$ cat config.mk
export PLATFORM = ihp-sg13g2
export DESIGN_NAME = mult_div_unit_flat
export DESIGN_NICKNAME = d
export VERILOG_FILES = /design/src/rtl/mult_div_unit_if.sv /design/src/rtl/mult_div_unit.sv /design/src/flat_wrapper.sv
export SDC_FILE = /design/constraint.sdc
export NUM_CORES = 1
export LEC_CHECK = 0
export BUFFER_PORTS_ARGS = -buffer_cell sg13g2_buf_2
export CORE_MARGIN = 20
export CORE_UTILIZATION = 62
export CTS_CLUSTER_DIAMETER = 50
export DETAILED_ROUTE_END_ITERATION = 6
export PLACE_DENSITY = 0.84
export SLEW_MARGIN = 20
export SYNTH_ARGS = -nofsm -noshare
export SYNTH_HDL_FRONTEND = slang
export SYNTH_SLANG_ARGS = --single-unit
$ cat constraint.sdc
create_clock -name clock -period 3.5 [get_ports clock]
set_input_delay 0.35 -clock clock [delete_from_list [all_inputs] [get_ports clock]]
set_output_delay 0.35 -clock clock [all_outputs]
set_load 0.05 [all_outputs]
$ cat src/rtl/mult_div_unit_if.sv
// HI/LO unit bus: operation launch, MTHI/MTLO writes and HI/LO/status readback.
interface mult_div_unit_if #(
    parameter int unsigned WIDTH = 32
);
    logic             Start;
    logic [1:0]       Op;
    logic [WIDTH-1:0] ReadData1;
    logic [WIDTH-1:0] ReadData2;
    logic             WriteHi;
    logic             WriteLo;
    logic [WIDTH-1:0] Hi;
    logic [WIDTH-1:0] Lo;
    logic             Busy;
    logic             Done;
    logic             DivByZero;

    modport master (
        output Start, Op, ReadData1, ReadData2, WriteHi, WriteLo,
        input  Hi, Lo, Busy, Done, DivByZero
    );

    modport slave (
        input  Start, Op, ReadData1, ReadData2, WriteHi, WriteLo,
        output Hi, Lo, Busy, Done, DivByZero
    );
endinterface

$ cat src/rtl/mult_div_unit.sv
// Iterative radix-2 MULT/MULTU/DIV/DIVU unit owning the MIPS HI/LO registers.
// Sign handling is magnitude-based: operands are made positive on launch and fixed up once at the end.
module mult_div_unit #(
    parameter int unsigned WIDTH = 32
) (
    input  logic           clock,
    input  logic           reset_n,
    mult_div_unit_if.slave bus
);
    localparam int unsigned CNT_W = (WIDTH > 1) ? $clog2(WIDTH) : 1;

    typedef enum logic [1:0] {S_IDLE, S_CALC, S_FIX} state_t;

    state_t           state_q, state_d;
    logic [CNT_W-1:0] cnt_q, cnt_d;
    logic             div_q, div_d;
    logic             sa_q, sa_d;
    logic             sb_q, sb_d;
    logic [WIDTH-1:0] a_q, a_d;
    logic [WIDTH-1:0] b_q, b_d;
    logic [WIDTH:0]   acc_q, acc_d;
    logic [WIDTH-1:0] mq_q, mq_d;
    logic [WIDTH-1:0] hi_q, hi_d;
    logic [WIDTH-1:0] lo_q, lo_d;
    logic             busy_q, busy_d;
    logic             done_q, done_d;
    logic             dbz_q, dbz_d;

    logic             is_signed;
    logic             a_neg, b_neg;
    logic [WIDTH:0]   add_sum, mul_t, rem_sh, diff;
    logic [WIDTH-1:0] quot, rem;
    logic [2*WIDTH-1:0] prod;

    assign is_signed = ~bus.Op[0];
    assign a_neg     = is_signed & bus.ReadData1[WIDTH-1];
    assign b_neg     = is_signed & bus.ReadData2[WIDTH-1];

    // acc/mq double as {partial product, multiplier} and {partial remainder, quotient}
    assign add_sum = acc_q + {1'b0, b_q};
    assign mul_t   = mq_q[0] ? add_sum : acc_q;
    assign rem_sh  = {acc_q[WIDTH-1:0], mq_q[WIDTH-1]};
    assign diff    = rem_sh - {1'b0, b_q};

    assign prod = {acc_q[WIDTH-1:0], mq_q};
    assign quot = (sa_q ^ sb_q) ? -mq_q : mq_q;
    assign rem  = sa_q ? -acc_q[WIDTH-1:0] : acc_q[WIDTH-1:0];

    always_comb begin
        state_d = state_q;
        cnt_d   = cnt_q;
        div_d   = div_q;
        sa_d    = sa_q;
        sb_d    = sb_q;
        a_d     = a_q;
        b_d     = b_q;
        acc_d   = acc_q;
        mq_d    = mq_q;
        hi_d    = hi_q;
        lo_d    = lo_q;
        busy_d  = busy_q;
        done_d  = 1'b0;
        dbz_d   = dbz_q;

        unique case (state_q)
            S_IDLE: begin
                if (bus.Start) begin
                    div_d   = bus.Op[1];
                    sa_d    = a_neg;
                    sb_d    = b_neg;
                    a_d     = bus.ReadData1;
                    b_d     = b_neg ? -bus.ReadData2 : bus.ReadData2;
                    mq_d    = a_neg ? -bus.ReadData1 : bus.ReadData1;
                    acc_d   = '0;
                    cnt_d   = '0;
                    busy_d  = 1'b1;
                    dbz_d   = 1'b0;
                    state_d = S_CALC;
                end else begin
                    if (bus.WriteHi) hi_d = bus.ReadData1;
                    if (bus.WriteLo) lo_d = bus.ReadData1;
                end
            end
            S_CALC: begin
                if (div_q) begin
                    acc_d = diff[WIDTH] ? rem_sh : diff;
                    mq_d  = {mq_q[WIDTH-2:0], ~diff[WIDTH]};
                end else begin
                    acc_d = {1'b0, mul_t[WIDTH:1]};
                    mq_d  = {mul_t[0], mq_q[WIDTH-1:1]};
                end
                cnt_d = cnt_q + CNT_W'(1);
                if (cnt_q == CNT_W'(WIDTH - 1)) state_d = S_FIX;
            end
            S_FIX: begin
                if (div_q) begin
                    if (b_q == '0) begin
                        lo_d  = '1;
                        hi_d  = a_q;
                        dbz_d = 1'b1;
                    end else begin
                        lo_d = quot;
                        hi_d = rem;
                    end
                end else begin
                    {hi_d, lo_d} = (sa_q ^ sb_q) ? -prod : prod;
                end
                busy_d  = 1'b0;
                done_d  = 1'b1;
                state_d = S_IDLE;
            end
            default: state_d = S_IDLE;
        endcase
    end

    always_ff @(posedge clock or negedge reset_n) begin
        if (!reset_n) begin
            state_q <= S_IDLE;
            cnt_q   <= '0;
            div_q   <= 1'b0;
            sa_q    <= 1'b0;
            sb_q    <= 1'b0;
            a_q     <= '0;
            b_q     <= '0;
            acc_q   <= '0;
            mq_q    <= '0;
            hi_q    <= '0;
            lo_q    <= '0;
            busy_q  <= 1'b0;
            done_q  <= 1'b0;
            dbz_q   <= 1'b0;
        end else begin
            state_q <= state_d;
            cnt_q   <= cnt_d;
            div_q   <= div_d;
            sa_q    <= sa_d;
            sb_q    <= sb_d;
            a_q     <= a_d;
            b_q     <= b_d;
            acc_q   <= acc_d;
            mq_q    <= mq_d;
            hi_q    <= hi_d;
            lo_q    <= lo_d;
            busy_q  <= busy_d;
            done_q  <= done_d;
            dbz_q   <= dbz_d;
        end
    end

    assign bus.Hi        = hi_q;
    assign bus.Lo        = lo_q;
    assign bus.Busy      = busy_q;
    assign bus.Done      = done_q;
    assign bus.DivByZero = dbz_q;
endmodule
$ cat src/flat_wrapper.sv
// flat-port wrapper written by rule: the top's interface ports become plain ports
module mult_div_unit_flat 
#(
    parameter int unsigned WIDTH = 32
)
  (clock, reset_n, bus_Start, bus_Op, bus_ReadData1, bus_ReadData2, bus_WriteHi, bus_WriteLo, bus_Hi, bus_Lo, bus_Busy, bus_Done, bus_DivByZero);
  mult_div_unit_if #(.WIDTH(WIDTH)) bus_i ();
  input  logic clock;
  input  logic reset_n;
  input wire logic [$bits(bus_i.Start)-1:0] bus_Start;
  input wire logic [$bits(bus_i.Op)-1:0] bus_Op;
  input wire logic [$bits(bus_i.ReadData1)-1:0] bus_ReadData1;
  input wire logic [$bits(bus_i.ReadData2)-1:0] bus_ReadData2;
  input wire logic [$bits(bus_i.WriteHi)-1:0] bus_WriteHi;
  input wire logic [$bits(bus_i.WriteLo)-1:0] bus_WriteLo;
  output wire logic [$bits(bus_i.Hi)-1:0] bus_Hi;
  output wire logic [$bits(bus_i.Lo)-1:0] bus_Lo;
  output wire logic [$bits(bus_i.Busy)-1:0] bus_Busy;
  output wire logic [$bits(bus_i.Done)-1:0] bus_Done;
  output wire logic [$bits(bus_i.DivByZero)-1:0] bus_DivByZero;
  assign bus_i.Start = bus_Start;
  assign bus_i.Op = bus_Op;
  assign bus_i.ReadData1 = bus_ReadData1;
  assign bus_i.ReadData2 = bus_ReadData2;
  assign bus_i.WriteHi = bus_WriteHi;
  assign bus_i.WriteLo = bus_WriteLo;
  assign bus_Hi = bus_i.Hi;
  assign bus_Lo = bus_i.Lo;
  assign bus_Busy = bus_i.Busy;
  assign bus_Done = bus_i.Done;
  assign bus_DivByZero = bus_i.DivByZero;
  mult_div_unit #(.WIDTH(WIDTH)) u_core (.clock(clock), .reset_n(reset_n), .bus(bus_i));
endmodule
; ---- Yosys cells after proc, flatten, opt, wreduce, memory -nomap -nowiden
; Cells that the tools add are included.
[op_classes]
n_mux = 35
n_eq_ne = 10
add_sub_neg = 8
bitwise_logic = 5
reduce_logical = 11
[ops]
columns = op, n
row1 = two-way mux 32 bit, 14
row2 = case mux 32 bit (2 select lines), 3
row3 = two-way mux 33 bit, 4
row4 = negator 32 bit, 4
row5 = case mux 33 bit (2 select lines), 1
row6 = two-way mux 64 bit, 1
row7 = negator 64 bit, 1
row8 = adder 33 x 32 -> 33 bit, 1
row9 = subtractor 33 x 32 -> 33 bit, 1
row10 = zero test 32 bit, 1
row11 = case mux 5 bit (2 select lines), 1
row12 = inequality test 2 bit (second input constant), 4
row13 = AND reduction 2 bit, 4
row14 = inequality test 2 x 1 -> 1 bit (second input constant), 3
row15 = AND reduction 3 bit, 2
row16 = adder 5 x 1 -> 5 bit (second input constant), 1
row17 = equality test 5 bit (second input constant), 1
row18 = two-way mux 1 bit, 5
row19 = two-way mux 5 bit, 1
row20 = two-way mux 2 bit, 2
row21 = case mux 1 bit (2 select lines), 2
row22 = case mux 2 bit (2 select lines), 1
row23 = AND reduction 4 bit, 1
row24 = nonzero test 2 bit, 2
row25 = other kinds (6), 8
[totals]
regBits = 206
wordCells = 83
in_bits = 71

; ---- Longest topological paths before layout
; Gate-level depths: netlist of the first run.
[logic_depth]
ltp_word = 5
ltp_mapped = 21

; ---- Least setup slack after synthesis of the first run
; No wires, ideal clock.
[synth_timing]
kind = input -> register
startpoint = input bus_ReadData2[1]
endpoint = register u_core.b_q[30]
cell_stages = 17
setup_time_ns = 0.126
arrival_ns = 2.381
path_slack_ns = 0.993
path_buffers = 3
cell_sequence = buf_4 > nor4_2 > nor2b_2 > nand4_1 > buf_2 > or3_1 > nor4_2 > nand4_1 > or4_1 > buf_4 > nor4_2 > nand3b_1 > nor2_2 > nand2b_2 > o21ai_1 > xor2_1 > o21ai_1
[synth_between]
elab_chain_len = 2
[synth_lines]
columns = item, line_no
row1 = from (decl), flat_wrapper.sv:13  ; input wire logic [$bits(bus_i.ReadData2)-1:0] bus_ReadData2;
row2 = negator 32 bit, mult_div_unit.sv:72  ; b_d = b_neg ? -bus.ReadData2 : bus.ReadData2;
row3 = two-way mux 32 bit, mult_div_unit.sv:72
row4 = to (signal assigned), mult_div_unit.sv:124  ; b_q <= '0;
row5 = to (signal assigned), mult_div_unit.sv:139  ; b_q <= b_d;
row6 = to (decl), mult_div_unit.sv:20  ; logic [WIDTH-1:0] b_q, b_d;
; No other way between the ends.
; A chain may end at the register's enable or synchronous reset.

; ---- Final worst setup path of the first run
[layout_timing]
startpoint = register u_core.mq_q[0]
endpoint = register u_core.hi_q[13] (netlist: u_core.bus.Hi[13])
[layout_between]
elab_chain_len = 4
[layout_lines]
columns = item, line_no
row1 = from (decl), mult_div_unit.sv:22  ; logic [WIDTH-1:0] mq_q, mq_d;
row2 = from (signal assigned), mult_div_unit.sv:141  ; mq_q <= mq_d;
row3 = negator 64 bit, mult_div_unit.sv:106  ; {hi_d, lo_d} = (sa_q ^ sb_q) ? -prod : prod;
row4 = two-way mux 64 bit, mult_div_unit.sv:106
row5 = two-way mux 32 bit, mult_div_unit.sv:96  ; if (div_q) begin
row6 = case mux 32 bit (2 select lines), mult_div_unit.sv:65  ; unique case (state_q)
row7 = to (signal assigned), mult_div_unit.sv:142  ; hi_q <= hi_d;
row8 = to (decl), mult_div_unit.sv:23  ; logic [WIDTH-1:0] hi_q, hi_d;
; No other way between the ends.

==> results summary, run 1 <==
The class of the most critical hold timing path is in -> reg. The die span in x came out at 262 um. The total negative slack came out at 0 ns.

After layout, the worst setup slack is 0.469 ns. The post-layout minimum cycle time came out at 3.03 ns. TritonCTS built the clock tree. The launching element type of the critical path is a flip-flop. The region available for standard cell placement spans 48600 sq um.

Global routing used 20.5% of the available Metal3 tracks. The peak supply drop came out at 13.8 mV. The post-synthesis net count came out at 2375. The number of warnings issued by yosys is 1. The diode insertion count for antenna repair came out at 0. The total power divided by cell area is 492 nW/um^2. The cell row count is 58. Along the worst path, the maximum fanout reaches 8. The detailed-route DRC error count came out at 0. The routed layout has 17100 vias. The total chip power is 16.2 mW. Entering global routing, the biggest net connects 9 pins.

The critical path data arrival time is 3.18 ns. The clock transition time at the flip-flop clock pins of the worst setup and hold paths came out at 0.03 ns. The initial antenna violation count came out at 0.

The detail route stage leaves a number of antenna-violating nets equal to 0. The critical path in this run is classified as reg -> reg. Counting distinct cell types in the post-synthesis netlist gives 38. The routed wire length came out at 71800 um.

The die outline area came out at 68800 sq um. The data required time at the worst endpoint is 3.65 ns. The number of buffers inserted by port buffering is 137. The number of max-fanout violations in the final report came out at 0. The area growth from synthesis to layout is 7.53%. The static power due to leakage came out at 1180 nW. The global-route Metal4 utilization came out at 0.799%.

The number of placed instances, taps included, is 2386. The sort of element at the end of the critical path is a flip-flop. The placed wire-length estimate after detailed placement is 57000 um. The clock sink count came out at 206.

The final hold violation count is 0. The number of instances in the synthesized netlist came out at 2304. The number of resized instances in the post-cts repair step came out at 0. In this run the tightest slew margin relative to its limit is 73.0%.

At the end of the flow, the number of nets in the layout was 2500. The tightest hold path in the finished design has a slack of 0.253 ns. Between clock sinks in the finished design, the worst skew comes to 0.00797 ns. Once layout is complete, the cells apart from fillers number 2443.

The post-CTS setup buffer count came out at 0. The busiest layer in global routing is Metal2. The pre-CTS setup slack is 0.470 ns.

For the pin with the worst max-slew slack, the measured transition is 0.676 ns. The clock reaches the later pin of the worst-skew pair after 0.30 ns. Setup repair after global routing left no endpoint under its margin. For this block, the initial DRC count from the detailed router was 1543. The weighted congestion at the end of routability-driven global placement came out at 0.517.

The buffer type at the clock tree root is sg13g2_buf_8. For this design the top-level I/O count stands at 138. Setup violations remaining at the end of the flow were counted as 0. The die span in y is 262 um.

For this design, the CTS-stage hold fixing added 0 buffers. The H-tree depth is 3. The flow ran to the end, and the final reports show no timing, DRC or antenna violations. Of the cells placed in the final design, the portion with a size suffix greater than 1 is 8.92%. The summed instance area of the synthesized netlist is 30700 sq um.

Static timing analysis puts the maximum clock frequency at 330 MHz. The TritonCTS buffer count came out at 41. The maximum buffer depth of the clock tree came out at 3. The number of flip-flops and latches in the synthesized netlist is 206. The number of search-and-repair iterations in the first detailed-routing pass came out at 5. The number of max-slew violations in the final report was 0.

The mean area per synthesized cell is 13.3 sq um. The share of the clock period used by the worst path came out at 86.6%. The all-layer global routing usage came out at 13.3%. The number of max-capacitance violations reported came out at 0. The wire length of the first global-routing pass came out at 110000 um. After detailed routing, the number of vias per cell comes to 6.98. The number of well taps came out at 0. The Metal2 track demand over resource came out at 33.3%. The wire length per cell after detailed routing came out at 29.4 um. The share of synthesized area occupied by flip-flops and latches is 32.9%. The overflow left after global routing came out at 0.

The effective utilization at floorplan came out at 63.1%. The number of global-route vias before repair is 15800.
## synthesized netlist by cell type (all sizes together)
library cell,instances,area share [%]
nand4,19,0.67
and4,4,0.19
or3,6,0.25
xor2,77,3.6
nand3b,11,0.46
nor3,49,1.5
a221oi,74,3.5
nor2b,40,1.2
a21oi,137,4.1
a22oi,50,1.8
and3,10,0.41
inv,89,1.6
xnor2,184,8.7
a21o,39,1.6
nor4,32,1.5
or4,11,0.52
nand2,294,7.0
nor2,187,4.5
o21ai,286,8.5
nand3,64,1.9
nand2b,61,1.9
mux2,32,1.9
buf,301,8.7
dfrbpq,206,33
or2,26,0.78
and2,15,0.44
## path summary, 6_finish.rpt
path	slack, ns	from	to	cells after the start
max in group asynchronous	2.33	reset_n	u_core.a_q[6]	4
worst min-delay path	0.25	bus_ReadData2[31]	u_core.b_q[31]	3
worst max register to register	0.47	u_core.mq_q[0]	u_core.bus.Hi[13]	13
worst min register to register	0.28	u_core.b_q[25]	u_core.b_q[25]	2
min in group asynchronous	0.52	reset_n	u_core.b_q[27]	2
worst max-delay path	0.47	u_core.mq_q[0]	u_core.bus.Hi[13]	13
## sequential cells by signal (all words and copies together) (netlist names), 2 cells and up
register and count:
u_core.b_q 32, u_core.acc_q 33, u_core.a_q 32, u_core.bus.Hi 32, u_core.state_q 2, u_core.mq_q 32, u_core.bus.Lo 32, u_core.cnt_q 5
## power breakdown
part           total, mW  internal, mW  switching [mW]
Combinational       8.04          3.19            4.85
Clock               2.51          1.70           0.808
Sequential          5.65          4.80           0.848
Total               16.2          9.69            6.51
## cell usage in the layout, fill, tap and decap left out, types with 3 or more instances in the layout
cell type and instances:
sg13g2_nor3_1 48, sg13g2_nand4_1 19, sg13g2_inv_2 9, sg13g2_and3_1 10, sg13g2_a22oi_1 50, sg13g2_nor2_1 185
sg13g2_dfrbpq_1 206, sg13g2_buf_8 9, sg13g2_nand3_1 64, sg13g2_xnor2_1 184, sg13g2_buf_16 36, sg13g2_a21o_1 39
sg13g2_buf_2 137, sg13g2_a221oi_1 74, sg13g2_buf_1 246, sg13g2_o21ai_1 286, sg13g2_or2_1 25, sg13g2_nand3b_1 11
sg13g2_inv_1 88, sg13g2_nand2b_2 3, sg13g2_a21oi_1 137, sg13g2_nand2b_1 58, sg13g2_xor2_1 77, sg13g2_inv_4 4
sg13g2_nor4_1 21, sg13g2_and2_1 15, sg13g2_and4_1 4, sg13g2_nand2_1 293, sg13g2_mux2_1 32, sg13g2_nor2b_1 36
sg13g2_nor4_2 11, sg13g2_or4_1 11, sg13g2_nor2b_2 4, sg13g2_or3_1 6
## metal layers
layer,vias up,wire length [um]
Metal3,930,31400
Metal4,16,5820
Metal1,8163,-
Metal5,-,76
Metal2,7945,34500
## through the flow
stage	instance area [sq um]	utilization [%]
2_1_floorplan	30700	-
3_3_place_gp	31000	63.8
3_5_place_dp	31000	63.8
4_1_cts	33000	67.8
5_1_grt	33000	67.8
6_report	33000	67.8
## cell type report
type	count	area [sq um]
sequential	206	10100
clock inverter	12	96.2
clock buffer	45	1850
timing repair buffer	383	3030
multi-input combinational	1708	17400
inverter	89	492
fill	2380	15700
## logic make-up (layout without fill, tap and decap cells)
kind of cell,Yosys count,after routing,synth area share (%)
simple gates,829,829,23.1
compound gates,586,586,19.4
buf+inv,390,529,10.3
xor+xnor,261,261,12.4
flops,206,206,32.9
mux,32,32,1.89
## worst max-delay path, cell delays in order, from the launching register on
cell and delay (ns):
sg13g2_dfrbpq_1 0.25, sg13g2_or4_1 0.31, sg13g2_nor4_2 0.20, sg13g2_nand4_1 0.26, sg13g2_nor4_2 0.19, sg13g2_nand3b_1 0.21
sg13g2_or4_1 0.29, sg13g2_nor4_2 0.17, sg13g2_nor2b_2 0.19, sg13g2_nor2b_2 0.22, sg13g2_buf_1 0.21, sg13g2_a21oi_1 0.11
sg13g2_xnor2_1 0.12, sg13g2_a221oi_1 0.14
Note: power is estimated with default switching activity, not from simulation.
==> run 2, diff against run 1 <==
--- a/config.mk
+++ b/config.mk
@@ -6,8 +6,10 @@
 export NUM_CORES = 1
 export LEC_CHECK = 0
 export BUFFER_PORTS_ARGS = -buffer_cell sg13g2_buf_2
+export CELL_PAD_IN_SITES_DETAIL_PLACEMENT = 1
+export CELL_PAD_IN_SITES_GLOBAL_PLACEMENT = 1
 export CORE_MARGIN = 20
-export CORE_UTILIZATION = 62
+export CORE_UTILIZATION = 48
 export CTS_CLUSTER_DIAMETER = 50
 export DETAILED_ROUTE_END_ITERATION = 6
 export PLACE_DENSITY = 0.84
==> results summary, run 2 (same netlist as run 1, synthesis figures left out) <==
Status: finished clean (unchanged). The number of search-and-repair iterations in the first detailed-routing pass was 5 (unchanged). The clock tree from TritonCTS is done (unchanged). The number of top-level pins came out at 138 (unchanged). The wire length of the first global-routing pass is 117000 um (was 110000 um). The layout-stage area growth over the synthesis result came out at 9.65% (was 7.53%). The class of the most critical hold timing path is in -> reg (unchanged). The placement-stage cell area came out at 31100 sq um (was 31000 sq um).

The share of the clock period used by the worst path came to 87.6% (was 86.6%). The clock transition time at the flip-flop clock pins of the worst setup and hold paths came out at 0.02 ns (was 0.03 ns). The post-layout utilization of the core came out at 53.4% (was 67.8%). The violation count after the first detailed-route iteration came out at 1182 (was 1543).

The fraction of layout instances using a drive strength above 1 was 9.45% (was 8.92%). The initial antenna violation count is 0 (unchanged). The die span in y was 293 um (was 262 um). The H-tree depth came out at 3 (unchanged).

The leading cell type in the layout, fill and taps excluded is sg13g2_nand2_1 (unchanged). The register-to-register setup slack came out at 0.43 ns (was 0.47 ns). The achievable frequency came out at 326 MHz (was 330 MHz). The effective utilization at floorplan was 48.7% (was 63.1%). The number of setup violations in the final report came out at 0 (unchanged). The buffer type at the clock tree root is sg13g2_buf_8 (unchanged).

The total negative slack is 0 ns (unchanged). The average vias per placed instance is 6.73 (was 6.98). The sort of element at the end of the critical path was a flip-flop (unchanged). The number of max-capacitance violations reported is 0 (unchanged).

The number of max-slew violations in the final report is 0 (unchanged). The number of buffers inserted by port buffering is 137 (unchanged). The weighted congestion at the end of routability-driven global placement was 0.505 (was 0.517).

The area of all placed cells without fillers was 33600 sq um (was 33000 sq um). The number of well taps was 0 (unchanged). The die outline area is 85700 sq um (was 68800 sq um). The core outline area came out at 63000 sq um (was 48600 sq um). The diode insertion count for antenna repair is 0 (unchanged).

The number of resized instances in the post-cts repair step is 0 (unchanged). The quantity of hold-fixing buffers added after cts is 0 (unchanged). The count of fill cells added during filler insertion was 4522 (was 2380).

The cell row count was 66 (was 58). The launching element type of the critical path was a flip-flop (unchanged). The overflow left after global routing came out at 0 (unchanged). The clock latency at the later pin of the worst-skew pair is 0.32 ns (was 0.30 ns). The TritonCTS buffer count is 45 (was 41). The number of nets with antenna violations after routing came out at 0 (unchanged). The maximum buffer depth of the clock tree is 3 (unchanged).

The peak supply drop came out at 7.55 mV (was 13.8 mV). The slew of the pin with the lowest slew margin came out at 0.672 ns (was 0.676 ns). The static power due to leakage is 1760 nW (was 1180 nW). The detailed-route DRC error count is 0 (unchanged). The data required time at the worst endpoint was 3.66 ns (was 3.65 ns). The placed wire-length estimate after detailed placement is 62100 um (was 57000 um). The die span in x came out at 293 um (was 262 um). The post-CTS setup buffer count was 0 (unchanged). The all-layer global routing usage came to 11.5% (was 13.3%). Unrepaired setup endpoints after global routing: no (unchanged).

The critical path data arrival time came out at 3.23 ns (was 3.18 ns). Leading cell types in the layout, fill and taps excluded: 293 x sg13g2_nand2_1, 286 x sg13g2_o21ai_1, 252 x sg13g2_buf_1 (was 293 x sg13g2_nand2_1, 286 x sg13g2_o21ai_1, 246 x sg13g2_buf_1). The via count of the routed design is 16600 (was 17100). The routed wire length came out at 77200 um (was 71800 um). The total power divided by cell area is 504 nW/um^2 (was 492 nW/um^2).

The post-layout minimum cycle time was 3.07 ns (was 3.03 ns). The number of max-fanout violations in the final report came out at 0 (unchanged). The maximum fanout along the worst path came to 8 (unchanged). The total chip power came out at 16.9 mW (was 16.2 mW).

The number of global-route vias before repair is 16600 (was 15800). The clock sink count is 206 (unchanged). The total number of nets in the final design is 2512 (was 2500).

The relative max-transition margin came out at 73.2% (was 73.0%). The register with the highest flop count is u_core.acc_q (unchanged). The setup clock skew after layout came to 0.0168 ns (was 0.00797 ns). The kind of critical path is reg -> reg (unchanged).

The wire length per cell after detailed routing came out at 31.3 um (was 29.4 um). The maximum number of pins on one net before global-route repair came to 9 (unchanged). The flip-flop count of the largest register after layout is 33 (unchanged). The final hold violation count is 0 (unchanged).
## run 2: where the power goes
part           switching (mW)  internal (mW)  total, mW
sequential              0.828           4.80       5.63
clock                   0.931           2.23       3.16
combinational            4.93           3.21       8.15
## run 2: layout make-up
type	count	area (sq um)	share of cell area [%]
sequential	206	10100	30.0
inverter	89	492	1.46
clock buffer	60	2440	7.25
clock inverter	11	87.1	0.259
timing repair buffer	391	3100	9.21
multi-input combinational	1708	17400	51.8
## run 2: stage by stage
| stage | hold slack, ns | instances | setup WS, ns |
|---|---|---|---|
| after floorplan | 0.260 | 2304 | 0.993 |
| final | 0.259 | 2465 | 0.433 |
| after global routing | 0.234 | 2465 | 0.224 |
| after global placement | 0.271 | 2394 | 0.599 |
| after detailed placement | 0.276 | 2394 | 0.500 |
| after CTS | 0.223 | 2465 | 0.469 |
## run 2: worst paths after layout
kind	cells after the start	endpoint	start
worst max-delay path	16	u_core.acc_q[10]	u_core.acc_q[0]
worst min-delay path	3	u_core.b_q[31]	bus_ReadData2[31]
worst max register to register	16	u_core.acc_q[10]	u_core.acc_q[0]
worst min register to register	2	u_core.mq_q[10]	u_core.mq_q[10]
max in group asynchronous	5	u_core.bus.Lo[24]	reset_n
min in group asynchronous	2	u_core.mq_q[2]	reset_n
## run 2: routing by layer
metal,vias to the layer above,global-route usage (%),routed length [um]
Metal1,8181,-,-
Metal2,7857,28.9,39600
Metal3,545,17.7,33500
Metal4,5,0.715,4150
Metal5,-,0,41
## run 2: critical path, stage by stage, from the launching register on
cell and delay [ns]:
sg13g2_dfrbpq_1 0.26, sg13g2_buf_2 0.17, sg13g2_nand2b_1 0.09, sg13g2_a221oi_1 0.23, sg13g2_o21ai_1 0.14, sg13g2_a21oi_1 0.16, sg13g2_a221oi_1 0.17, sg13g2_a22oi_1 0.24
sg13g2_a221oi_1 0.16, sg13g2_o21ai_1 0.22, sg13g2_a221oi_1 0.15, sg13g2_nor4_2 0.22, sg13g2_buf_4 0.18, sg13g2_buf_1 0.20, sg13g2_nor2_1 0.10, sg13g2_xnor2_1 0.11
sg13g2_o21ai_1 0.11
